==> src/rtl/urna_pkg.sv <==
// Shared types and constants for the urna keypad front-end.
// Latency: n/a (types, constants and pure functions only).
// Backpressure: n/a.
package urna_pkg;

  // Keypad handler states
  typedef enum logic [2:0] {
    SCAN     = 3'd0,
    DEBOUNCE = 3'd1,
    EMIT     = 3'd2,
    HOLD     = 3'd3,
    RELEASE  = 3'd4
  } state_t;

  // What an accepted key turns into on the urna side
  typedef enum logic [1:0] {
    CLS_NONE   = 2'd0,
    CLS_DIGIT  = 2'd1,
    CLS_FINISH = 2'd2,
    CLS_CLEAR  = 2'd3
  } key_class_t;

  localparam logic [3:0] KEY_CONFIRMA = 4'hA;
  localparam logic [3:0] KEY_CORRIGE  = 4'hB;
  localparam logic [3:0] KEY_NONE     = 4'hF;
  localparam logic [3:0] ROW_IDLE     = 4'b1111;

  // Physical (row, col) position to key code; C, *, # and D have no function
  function automatic logic [3:0] key_code(input logic [1:0] row, input logic [1:0] col);
    logic [3:0] code;
    case ({row, col})
      4'd0:    code = 4'h1;
      4'd1:    code = 4'h2;
      4'd2:    code = 4'h3;
      4'd3:    code = KEY_CONFIRMA;
      4'd4:    code = 4'h4;
      4'd5:    code = 4'h5;
      4'd6:    code = 4'h6;
      4'd7:    code = KEY_CORRIGE;
      4'd8:    code = 4'h7;
      4'd9:    code = 4'h8;
      4'd10:   code = 4'h9;
      4'd13:   code = 4'h0;
      default: code = KEY_NONE;
    endcase
    return code;
  endfunction

  // Key code to its output class
  function automatic key_class_t class_of(input logic [3:0] code);
    key_class_t cls;
    if (code == KEY_CONFIRMA)     cls = CLS_FINISH;
    else if (code == KEY_CORRIGE) cls = CLS_CLEAR;
    else if (code <= 4'd9)        cls = CLS_DIGIT;
    else                          cls = CLS_NONE;
    return cls;
  endfunction

  // Active-low one-hot column drive for a column index
  function automatic logic [3:0] col_drive(input logic [1:0] idx);
    return ~(4'b0001 << idx);
  endfunction

endpackage

==> src/rtl/sync_2ff.sv <==
// Two-flop synchroniser for the 4 asynchronous keypad row lines; resets to idle (all ones).
// Latency: 2 cycles.
// Backpressure: none.
module sync_2ff (
  input  logic       clk,
  input  logic       rst_n,
  input  logic [3:0] d,
  output logic [3:0] q
);

  logic [3:0] meta;

  // First stage may go metastable; second stage gives it a full cycle to settle
  always_ff @(posedge clk or negedge rst_n) begin
    if (!rst_n) begin
      meta <= 4'b1111;
      q    <= 4'b1111;
    end else begin
      meta <= d;
      q    <= meta;
    end
  end

endmodule

==> src/rtl/teclado_urna.sv <==
// 4x4 keypad front-end: column scan, row sync, press/release debounce, Digit/Valid/Finish/Clear strobes.
// Latency: DEBOUNCE_CYCLES+2 cycles from the scan sample that sees a key to the rise of its strobe.
// Backpressure: none; one key at a time, all keys must be released before the next is accepted.
// Optional: define TECLADO_ECHO_EN to add the Echo[15:0] display register of the current vote.
module teclado_urna
  import urna_pkg::*;
#(
  parameter int SCAN_DIV        = 4,
  parameter int DEBOUNCE_CYCLES = 8,
  parameter int VALID_CYCLES    = 2,
  parameter int MAX_DIGITS      = 4
) (
  input  logic        Clock,
  input  logic        Reset,
  input  logic [3:0]  Row,
  output logic [3:0]  Col,
  output logic [3:0]  Digit,
  output logic        Valid,
  output logic        Finish,
  output logic        Clear,
  output logic [2:0]  DigitCount
`ifdef TECLADO_ECHO_EN
  ,
  output logic [15:0] Echo
`endif
);

  localparam int SW = (SCAN_DIV > 1) ? $clog2(SCAN_DIV) : 1;
  localparam int DW = $clog2(DEBOUNCE_CYCLES + 1);
  localparam int HW = $clog2(VALID_CYCLES + 1);

  localparam logic [SW-1:0] SCAN_LAST = SW'(SCAN_DIV - 1);
  localparam logic [DW-1:0] DEB_LAST  = DW'(DEBOUNCE_CYCLES - 1);
  localparam logic [HW-1:0] VALID_LEN = HW'(VALID_CYCLES);
  localparam logic [2:0]    MAX_CNT   = 3'(MAX_DIGITS);

  logic [3:0]    row_s;
  state_t        state;
  logic [1:0]    col_idx;
  logic [1:0]    row_idx;
  logic [1:0]    low_row;
  logic [SW-1:0] scan_cnt;
  logic [DW-1:0] deb_cnt;
  logic [HW-1:0] hold_cnt;
  logic [HW-1:0] strobe_len;
  logic [3:0]    row_pat;
  logic [3:0]    key;
  key_class_t    key_cls;
  key_class_t    emit_cls;
  logic          emit_digit;
  logic          emit_wipe;
  // A key held through reset must not be taken as a new press: scanning
  // stays disarmed until every column has been sampled idle in a row.
  logic          armed;
  logic [1:0]    idle_wins;

  sync_2ff u_sync (
    .clk   (Clock),
    .rst_n (Reset),
    .d     (Row),
    .q     (row_s)
  );

  // Lowest-numbered row currently pulled low
  always_comb begin
    low_row = 2'd0;
    for (int i = 3; i >= 0; i--) begin
      if (!row_s[i]) low_row = 2'(i);
    end
  end

  // Decode the latched key and decide what the EMIT cycle does with it
  always_comb begin
    key        = key_code(row_idx, col_idx);
    emit_cls   = class_of(key);
    emit_digit = (state == EMIT) && (emit_cls == CLS_DIGIT) && (DigitCount < MAX_CNT);
    emit_wipe  = (state == EMIT) && ((emit_cls == CLS_FINISH) || (emit_cls == CLS_CLEAR));
  end

  // Strobe length for the class accepted at EMIT (zero for ignored keys)
  always_comb begin
    case (key_cls)
      CLS_DIGIT:             strobe_len = VALID_LEN;
      CLS_FINISH, CLS_CLEAR: strobe_len = HW'(1);
      default:               strobe_len = '0;
    endcase
  end

  // Scan / debounce / emit / hold / release sequencer with registered outputs
  always_ff @(posedge Clock or negedge Reset) begin
    if (!Reset) begin
      state      <= SCAN;
      Col        <= 4'b1110;
      col_idx    <= 2'd0;
      scan_cnt   <= '0;
      deb_cnt    <= '0;
      hold_cnt   <= '0;
      row_pat    <= ROW_IDLE;
      row_idx    <= 2'd0;
      key_cls    <= CLS_NONE;
      armed      <= 1'b0;
      idle_wins  <= 2'd0;
      Digit      <= 4'h0;
      Valid      <= 1'b0;
      Finish     <= 1'b0;
      Clear      <= 1'b0;
      DigitCount <= 3'd0;
    end else begin
      case (state)
        SCAN: begin
          if (scan_cnt == SCAN_LAST) begin
            scan_cnt <= '0;
            if (armed && (row_s != ROW_IDLE)) begin
              // Freeze Col on this column and remember what was seen
              row_pat <= row_s;
              row_idx <= low_row;
              deb_cnt <= '0;
              state   <= DEBOUNCE;
            end else begin
              col_idx <= col_idx + 2'd1;
              Col     <= col_drive(col_idx + 2'd1);
              if (!armed) begin
                if (row_s != ROW_IDLE) idle_wins <= 2'd0;
                else if (idle_wins == 2'd3) armed <= 1'b1;
                else idle_wins <= idle_wins + 2'd1;
              end
            end
          end else begin
            scan_cnt <= scan_cnt + SW'(1);
          end
        end

        DEBOUNCE: begin
          if (row_s != row_pat) begin
            // Bounce: abandon this key and carry on from the next column
            state    <= SCAN;
            scan_cnt <= '0;
            col_idx  <= col_idx + 2'd1;
            Col      <= col_drive(col_idx + 2'd1);
          end else if (deb_cnt == DEB_LAST) begin
            state <= EMIT;
          end else begin
            deb_cnt <= deb_cnt + DW'(1);
          end
        end

        EMIT: begin
          hold_cnt <= '0;
          state    <= HOLD;
          if (emit_digit) begin
            Digit      <= key;
            DigitCount <= DigitCount + 3'd1;
            key_cls    <= CLS_DIGIT;
          end else if (emit_wipe) begin
            DigitCount <= 3'd0;
            key_cls    <= emit_cls;
          end else begin
            key_cls    <= CLS_NONE;
          end
        end

        HOLD: begin
          if (hold_cnt < strobe_len) begin
            hold_cnt <= hold_cnt + HW'(1);
            Valid    <= (key_cls == CLS_DIGIT);
            Finish   <= (key_cls == CLS_FINISH);
            Clear    <= (key_cls == CLS_CLEAR);
          end else begin
            Valid   <= 1'b0;
            Finish  <= 1'b0;
            Clear   <= 1'b0;
            deb_cnt <= '0;
            state   <= RELEASE;
          end
        end

        RELEASE: begin
          // Col stays frozen; any low row restarts the idle count
          if (row_s != ROW_IDLE) begin
            deb_cnt <= '0;
          end else if (deb_cnt == DEB_LAST) begin
            state    <= SCAN;
            scan_cnt <= '0;
            col_idx  <= 2'd0;
            Col      <= col_drive(2'd0);
          end else begin
            deb_cnt <= deb_cnt + DW'(1);
          end
        end

        default: state <= SCAN;
      endcase
    end
  end

`ifdef TECLADO_ECHO_EN
  // Display register of the current vote, newest digit in the low nibble
  always_ff @(posedge Clock or negedge Reset) begin
    if (!Reset)          Echo <= 16'h0000;
    else if (emit_wipe)  Echo <= 16'h0000;
    else if (emit_digit) Echo <= {Echo[11:0], key};
  end
`endif

endmodule

==> config.mk <==
export PLATFORM = asap7
export DESIGN_NAME = teclado_urna
export DESIGN_NICKNAME = d
export VERILOG_FILES = /design/src/rtl/urna_pkg.sv /design/src/rtl/sync_2ff.sv /design/src/rtl/teclado_urna.sv
export SDC_FILE = /design/constraint.sdc
export NUM_CORES = 1
export LEC_CHECK = 0
export CORE_ASPECT_RATIO = 0.75
export CORE_MARGIN = 1
export CORE_UTILIZATION = 25
export CORNER = TC
export DETAILED_ROUTE_END_ITERATION = 10
export DONT_BUFFER_PORTS = 1
export HOLD_SLACK_MARGIN = 3.0
export PLACE_DENSITY = 0.48
export SYNTH_ARGS = -nofsm -noshare
export SYNTH_HDL_FRONTEND = slang
export SYNTH_HIERARCHICAL = 1
export SYNTH_MINIMUM_KEEP_SIZE = 0
export SYNTH_SLANG_ARGS = --single-unit
==> constraint.sdc <==
# times in ps, capacitances in fF
create_clock -name Clock -period 350 [get_ports Clock]
set_input_delay 70 -clock Clock [delete_from_list [all_inputs] [get_ports Clock]]
set_output_delay 70 -clock Clock [all_outputs]
set_load 1 [all_outputs]
==> flow_summary.yaml, run 1 <==
timing:
  rsz0062_at_grt: "no"
  hold_viol_final: 0
  slew_violations: 0
  clock_skew_ps: 3.767
  period_minus_slack_ps: 317.2
  slew-limit-headroom: 0.2749
  setup_tns_ps: 0
  whs_ps: 10.82
  setup_ws_ps: 32.84
  max_freq_ghz: 3.153
  fin_crit_sh: 0.9062
  tightestPinTransition_ps: 232.0
  setup_viol: 0
placement:
  io_buffers: 0
  post-place-cells: 367
  dpl.hpwl_um: 459.7
  placed_area_um2: 39.85
  pre_cts_slack_ps: 30.03
  gp_congestion: 0.5462
yosys:
  synthTopCellsByArea: "DFFASRHQNx1 (49%), OA21x2 (6.5%), NAND2x1 (4.4%), OAI21x1 (4.2%), INVx1 (4.0%)"
  ys_warn_count: 33
  synth_top_cell_area_share: 0.4858
  ys_types: 34
  yosysSeqAreaShare: 0.4858
  yosysMostFrequentCell: "DFFASRHQNx1"
  async_flop_share: 1.000
  synth_cells: 249
  synth_ff_type: "DFFASRHQNx1"
  syn_area_per_cell_um2: 0.1442
  synthTopCellsByCount: "DFFASRHQNx1 (46), INVx1 (33), OA21x2 (23), NAND2x1 (18)"
  ys_ff_latch: 46
  synth_area_um2: 35.90
  synth_top_cell_by_area: "DFFASRHQNx1"
outcome:
  status: "finished clean"
global_route:
  track_usage: 0.04051
  grt_max_degree: 47
  grt_pass1_wl_mm: 1.023
  grt-ovfl-total: 0
  grt_pass1_vias: 2096
clock_network:
  clkTransAtPathRegs_ps: 24
  htree_levels: 2
  cts.repair.resized: 0
  cts_num_sinks: 46
  cts_buffers: 5
  ctsHoldBuffers: 5
  postCtsSetupBuffers: 0
  cts_tree: "done"
  clk_latency_ps: 57
  clockRootBuffer: "BUFx4"
  clk_path_buf_depth: 2
worst_setup_path:
  startpoint_type: "flop"
  crit_type: "flop to flop"
  r2r_slack_ps: 33
  crit_end: "col_idx[1]"
  critPathMaxStageDelay_ps: 72
  r2r-start: "deb_cnt[2]"
  cp_data_required_time_ps: 390
  path_max_fanout: 10
  endpoint_kind: "flop"
  r2r_cells: 5
  cp_common_cell: "OR5x1"
  startpoint: "deb_cnt[2]"
  arrival_ps: 357
  path_cells: "OR3x2, OR5x1, AO221x1, OR5x1, OAI21x1"
  critPathSlowestCell: "DFFASRHQNx1"
  r2r_end: "col_idx[1]"
pwr:
  clkPwrFrac: 0.145
  powerDensity_mw_per_mm2: 17200
  power_switching_mw: 0.2879
  p_seq_frac: 0.337
  p_int_mw: 0.4215
  sw_frac_of_total: 0.4058
  leakagePower_nw: 26.20
  p_total_mw: 0.7094
  ir_drop_uv: 3244
  power_frac_comb: 0.518
layout:
  final_area_um2: 41.25
  fin_cells: 380
  syn_to_final_growth_pct: 14.91
  diodes: 0
  utilization: 0.2920
  drive_above_1_share: 0.2467
  layout.nets: 309
die:
  row_count: 38
  die_area_um2: 196.0
  die_h_um: 12.38
  initial_core_util: 0.2541
  core_area_um2: 141.3
  die_w_um: 15.84
  io_pins: 20
drt:
  wire_per_inst_um: 1.595
  drt_pre_antenna_iters: 3
  first_iter_violations: 98
  vias_per_cell: 6.005
  drc: 0
  drt_wl_total_um: 606
  route.vias.total: 2282
  postRouteAntennaNets: 0
min_path:
  hp-class: "primary input to flop"
flow_run:
  maxCapViolations: 0
[cell families after synthesis]
family | count (synthesis) | synth area share
buffers and inverters | 51 | 0.08042
AND/OR/NAND/NOR | 79 | 0.2096
XOR/XNOR | 5 | 0.02234
flip-flops | 46 | 0.4858
other | 2 | 0.002437
AO/OA/AOI/OAI | 66 | 0.1994
[critical path: cells and delay by family (launching register included)]
family / cells / cell delay, ps
AO/OA/AOI/OAI: 2 / 66
AND/OR/NAND/NOR: 3 / 161
flip-flops: 1 / 72
[worst min-delay path by stage]
stage                      to  startpoint  slack, ps  cells after the start
6_report       u_sync/meta[2]      Row[2]         11                      1
3_3_place_gp         Digit[1]       Reset         50                      0
2_1_floorplan          Col[1]       Reset         43                      0
4_1_cts        u_sync/meta[1]      Row[1]          9                      1
3_5_place_dp         Digit[1]       Reset         50                      0
5_1_grt        u_sync/meta[0]      Row[0]          6                      1
[sequential cells by signal, summed over array words and instances (netlist names)]
| name | flops |
|---|---|
| Digit | 4 |
| u_sync/meta | 4 |
| col_idx | 2 |
| armed | 1 |
| idle_wins | 2 |
| row_idx | 2 |
| DigitCount | 3 |
| Valid | 1 |
| Col | 4 |
| key_cls | 2 |
| Clear | 1 |
| state | 3 |
| hold_cnt | 2 |
| deb_cnt | 4 |
| u_sync/q | 4 |
| scan_cnt | 2 |
| Finish | 1 |
| row_pat | 4 |
[layout make-up]
type,count,area (µm²)
tap,76,2.216
multi-input combinational,150,15.48
inverter,42,2.085
tie,46,2.012
fill,638,100.0
sequential,46,17.44
timing repair buffer,12,0.9769
clock buffer,8,1.035
[placed cells by master (no fill, tap or decap), types with 4 or more instances in the layout]
| cell | n |
|---|---|
| BUFx4 | 5 |
| DFFASRHQNx1 | 46 |
| AOI21x1 | 4 |
| NAND2x1 | 18 |
| BUFx3 | 7 |
| AND3x1 | 11 |
| INVx1 | 33 |
| XOR2x2 | 5 |
| BUFx2 | 5 |
| NOR2x1 | 8 |
| OR4x1 | 7 |
| TIEHIx1 | 46 |
| OR3x1 | 11 |
| OAI21x1 | 13 |
| OR5x1 | 4 |
| OA211x2 | 4 |
| OA21x2 | 23 |
| INVx3 | 8 |
| AO21x1 | 13 |
| AND2x2 | 6 |
[power by group through the flow]
stage          logic, mW  registers (mW)  clock network (mW)
2_1_floorplan      0.340           0.235                   0
3_5_place_dp       0.365           0.244                   0
6_report           0.367           0.239               0.103
3_3_place_gp       0.364           0.243                   0
4_1_cts            0.370           0.239               0.105
5_1_grt            0.389           0.243               0.110
[routing by layer]
metal,share of wire,vias up,track usage,routed length [µm]
M7,0,-,0,0
M4,0.068,11,0.01722,41
M2,0.47,1296,0.1009,286
M3,0.44,70,0.07232,268
M1,-,905,-,-
M6,0,0,0,0
M5,0.015,0,0.008798,9
(Power assumes the default switching activity.)
==> run 2, diff against run 1 <==
--- a/config.mk
+++ b/config.mk
@@ -12,7 +12,7 @@
 export DETAILED_ROUTE_END_ITERATION = 10
 export DONT_BUFFER_PORTS = 1
 export HOLD_SLACK_MARGIN = 3.0
-export PLACE_DENSITY = 0.48
+export PLACE_DENSITY = 0.42
 export SYNTH_ARGS = -nofsm -noshare
 export SYNTH_HDL_FRONTEND = slang
 export SYNTH_HIERARCHICAL = 1
==> constraint.sdc (replaced) <==
# times in ps, capacitances in fF
create_clock -name Clock -period 350 [get_ports Clock]
set_input_delay 70 -clock Clock [delete_from_list [all_inputs] [get_ports Clock]]
set_output_delay 70 -clock Clock [all_outputs]
set_load 5 [all_outputs]
==> run 2 against run 1 <==
Against the previous run:
- clock skew increased by 0.47 ps
- final cell count unchanged
- combinational power increased by 8.4%
- sequential cell count unchanged
- clock power decreased by 4%
- hold slack got worse by 1.5 ps
- critical path type unchanged
- sequential power about the same
- register-to-register slack about the same
- routed wire length increased by 5.0%
- sequential share of layout area increased by 0.075 points
- first-iteration DRC count decreased by 5.1%
==> flow_summary.yaml, run 2 (synthesis results as in run 1) <==
placement:
  dpl.hpwl_um: 470.7
  gp_congestion: 0.5351
  io_buffers: 0
  placed_area_um2: 39.85
timing:
  clock_skew_ps: 4.240
  rsz0062_at_grt: "no"
  setup_viol: 0
  period_minus_slack_ps: 318.2
  max_freq_ghz: 3.143
  fin_crit_sh: 0.9091
  hold_viol_final: 0
  tightestPinTransition_ps: 236.1
  slew_violations: 0
  setup_tns_ps: 0
  slew-limit-headroom: 0.2621
worst_setup_path:
  critPathSlowestCell: "DFFASRHQNx1"
  endpoint_kind: "flop"
  path_max_fanout: 10
  crit_family: "simple AND/OR/NAND/NOR gates"
  cp_data_required_time_ps: 391
  crit_type: "flop to flop"
  arrival_ps: 360
  critPathMaxStageDelay_ps: 72
  cp_common_cell: "OR5x1"
  critical_path_depth: 5
  r2r_cells: 5
  path_cells: "OR3x2, OR5x1, AO221x1, OR5x1, OAI21x1"
  crit_buf_inv: 0
  startpoint_type: "flop"
drt:
  drc: 0
  drt_pre_antenna_iters: 3
  drt_wl_total_um: 636
  first_iter_violations: 93
  postRouteAntennaNets: 0
  wire_per_inst_um: 1.674
  vias_per_cell: 6.063
  route.vias.total: 2304
layout:
  syn_to_final_growth_pct: 14.70
  seq_area_um2: 17.44
  diodes: 0
  multi_input_area_um2: 15.48
  drive_above_1_share: 0.2467
  final_area_um2: 41.17
  fillers: 676
  layout.nets: 309
  mostFrequentLayoutCells: "DFFASRHQNx1 (46), TIEHIx1 (46), INVx1 (33), OA21x2 (23), NAND2x1 (18)"
clock_network:
  htree_levels: 2
  cts_tree: "done"
  cts_buffers: 5
  postCtsSetupBuffers: 0
  clockRootBuffer: "BUFx4"
  clkTransAtPathRegs_ps: 26
  cts_num_sinks: 46
  ctsHoldBuffers: 5
  clk_latency_ps: 58
  cts.repair.resized: 0
  clk_path_buf_depth: 2
die:
  die_area_um2: 196.0
  core_area_um2: 141.3
  io_pins: 20
  die_h_um: 12.38
  initial_core_util: 0.2541
  row_count: 38
  die_w_um: 15.84
global_route:
  grt-ovfl-total: 0
  grt_pass1_wl_mm: 1.059
  grt_pass1_vias: 2109
  track_usage: 0.04232
  grt_max_degree: 47
min_path:
  whs_path_depth: 1
  hp-class: "primary input to flop"
flow_run:
  maxCapViolations: 0
pwr:
  ir_drop_uv: 2616
  sw_frac_of_total: 0.4365
  p_int_mw: 0.4139
  powerDensity_mw_per_mm2: 17840
  leakagePower_nw: 26.08
  power_switching_mw: 0.3207
  clkPwrFrac: 0.134
  power_frac_comb: 0.542
  p_total_mw: 0.7346
  p_seq_frac: 0.324
outcome:
  status: "finished clean"
run 2: changes by cell type in the layout (fill, tap and decap cells not counted), sizes merged:
cell  previous run  this run
INV             42        43
BUF             20        19
run 2: area by class of cell:
class                           count  share of cell area
Inverter                           42             0.05064
Multi-Input combinational cell    150              0.3761
Clock buffer                        7             0.02089
Timing Repair Buffer               12             0.02373
Tie cell                           46             0.04887
Clock inverter                      1            0.002479
Tap cell                           76             0.05382
Sequential cell                    46              0.4235
run 2: worst register-to-register path: stages (launching register included):
cell and delay (ps):
DFFASRHQNx1 72, OR3x2 51, OR5x1 50, AO221x1 55, OR5x1 64, OAI21x1 11
run 2: through the flow:
step                      std cells  worst slack (ps)  hold slack, ps    util
after detailed placement        367             29.62           49.94  0.2820
after global placement          367             31.39           49.13  0.2820
final                           380             31.82           9.287  0.2914
after CTS                       380             32.12           6.381  0.2914
after global routing            380             21.11           3.954  0.2914
after floorplan                 293             37.14           43.33       -
run 2: path summary, 6_finish.rpt:
kind	startpoint	end	slack, ps
worst max-delay path	deb_cnt[2]	col_idx[1]	32
worst min-delay path	Row[2]	u_sync/meta[2]	9
worst max register to register	deb_cnt[2]	col_idx[1]	32
worst min register to register	u_sync/meta[2]	u_sync/q[2]	51
max in group asynchronous	Reset	row_pat[2]	191
min in group asynchronous	Reset	Digit[0]	48
run 2: routing by layer:
layer	vias up	part of all wire	wire, µm	global-route usage
M2	1301	0.46	293	0.1059
M7	-	0	0	0
M3	85	0.44	279	0.07533
M4	11	0.080	51	0.01743
M6	0	0	0	0
M1	905	-	-	-
M5	2	0.016	10	0.009657
run 2: power groups by stage:
stage               combinational [mW]  sequential (mW)  clock (mW)
floorplan                        0.368            0.235           0
global placement                 0.395            0.243           0
detailed placement               0.395            0.243           0
CTS                              0.400            0.239       0.103
global route                     0.421            0.242       0.107
finish                           0.398            0.238      0.0985
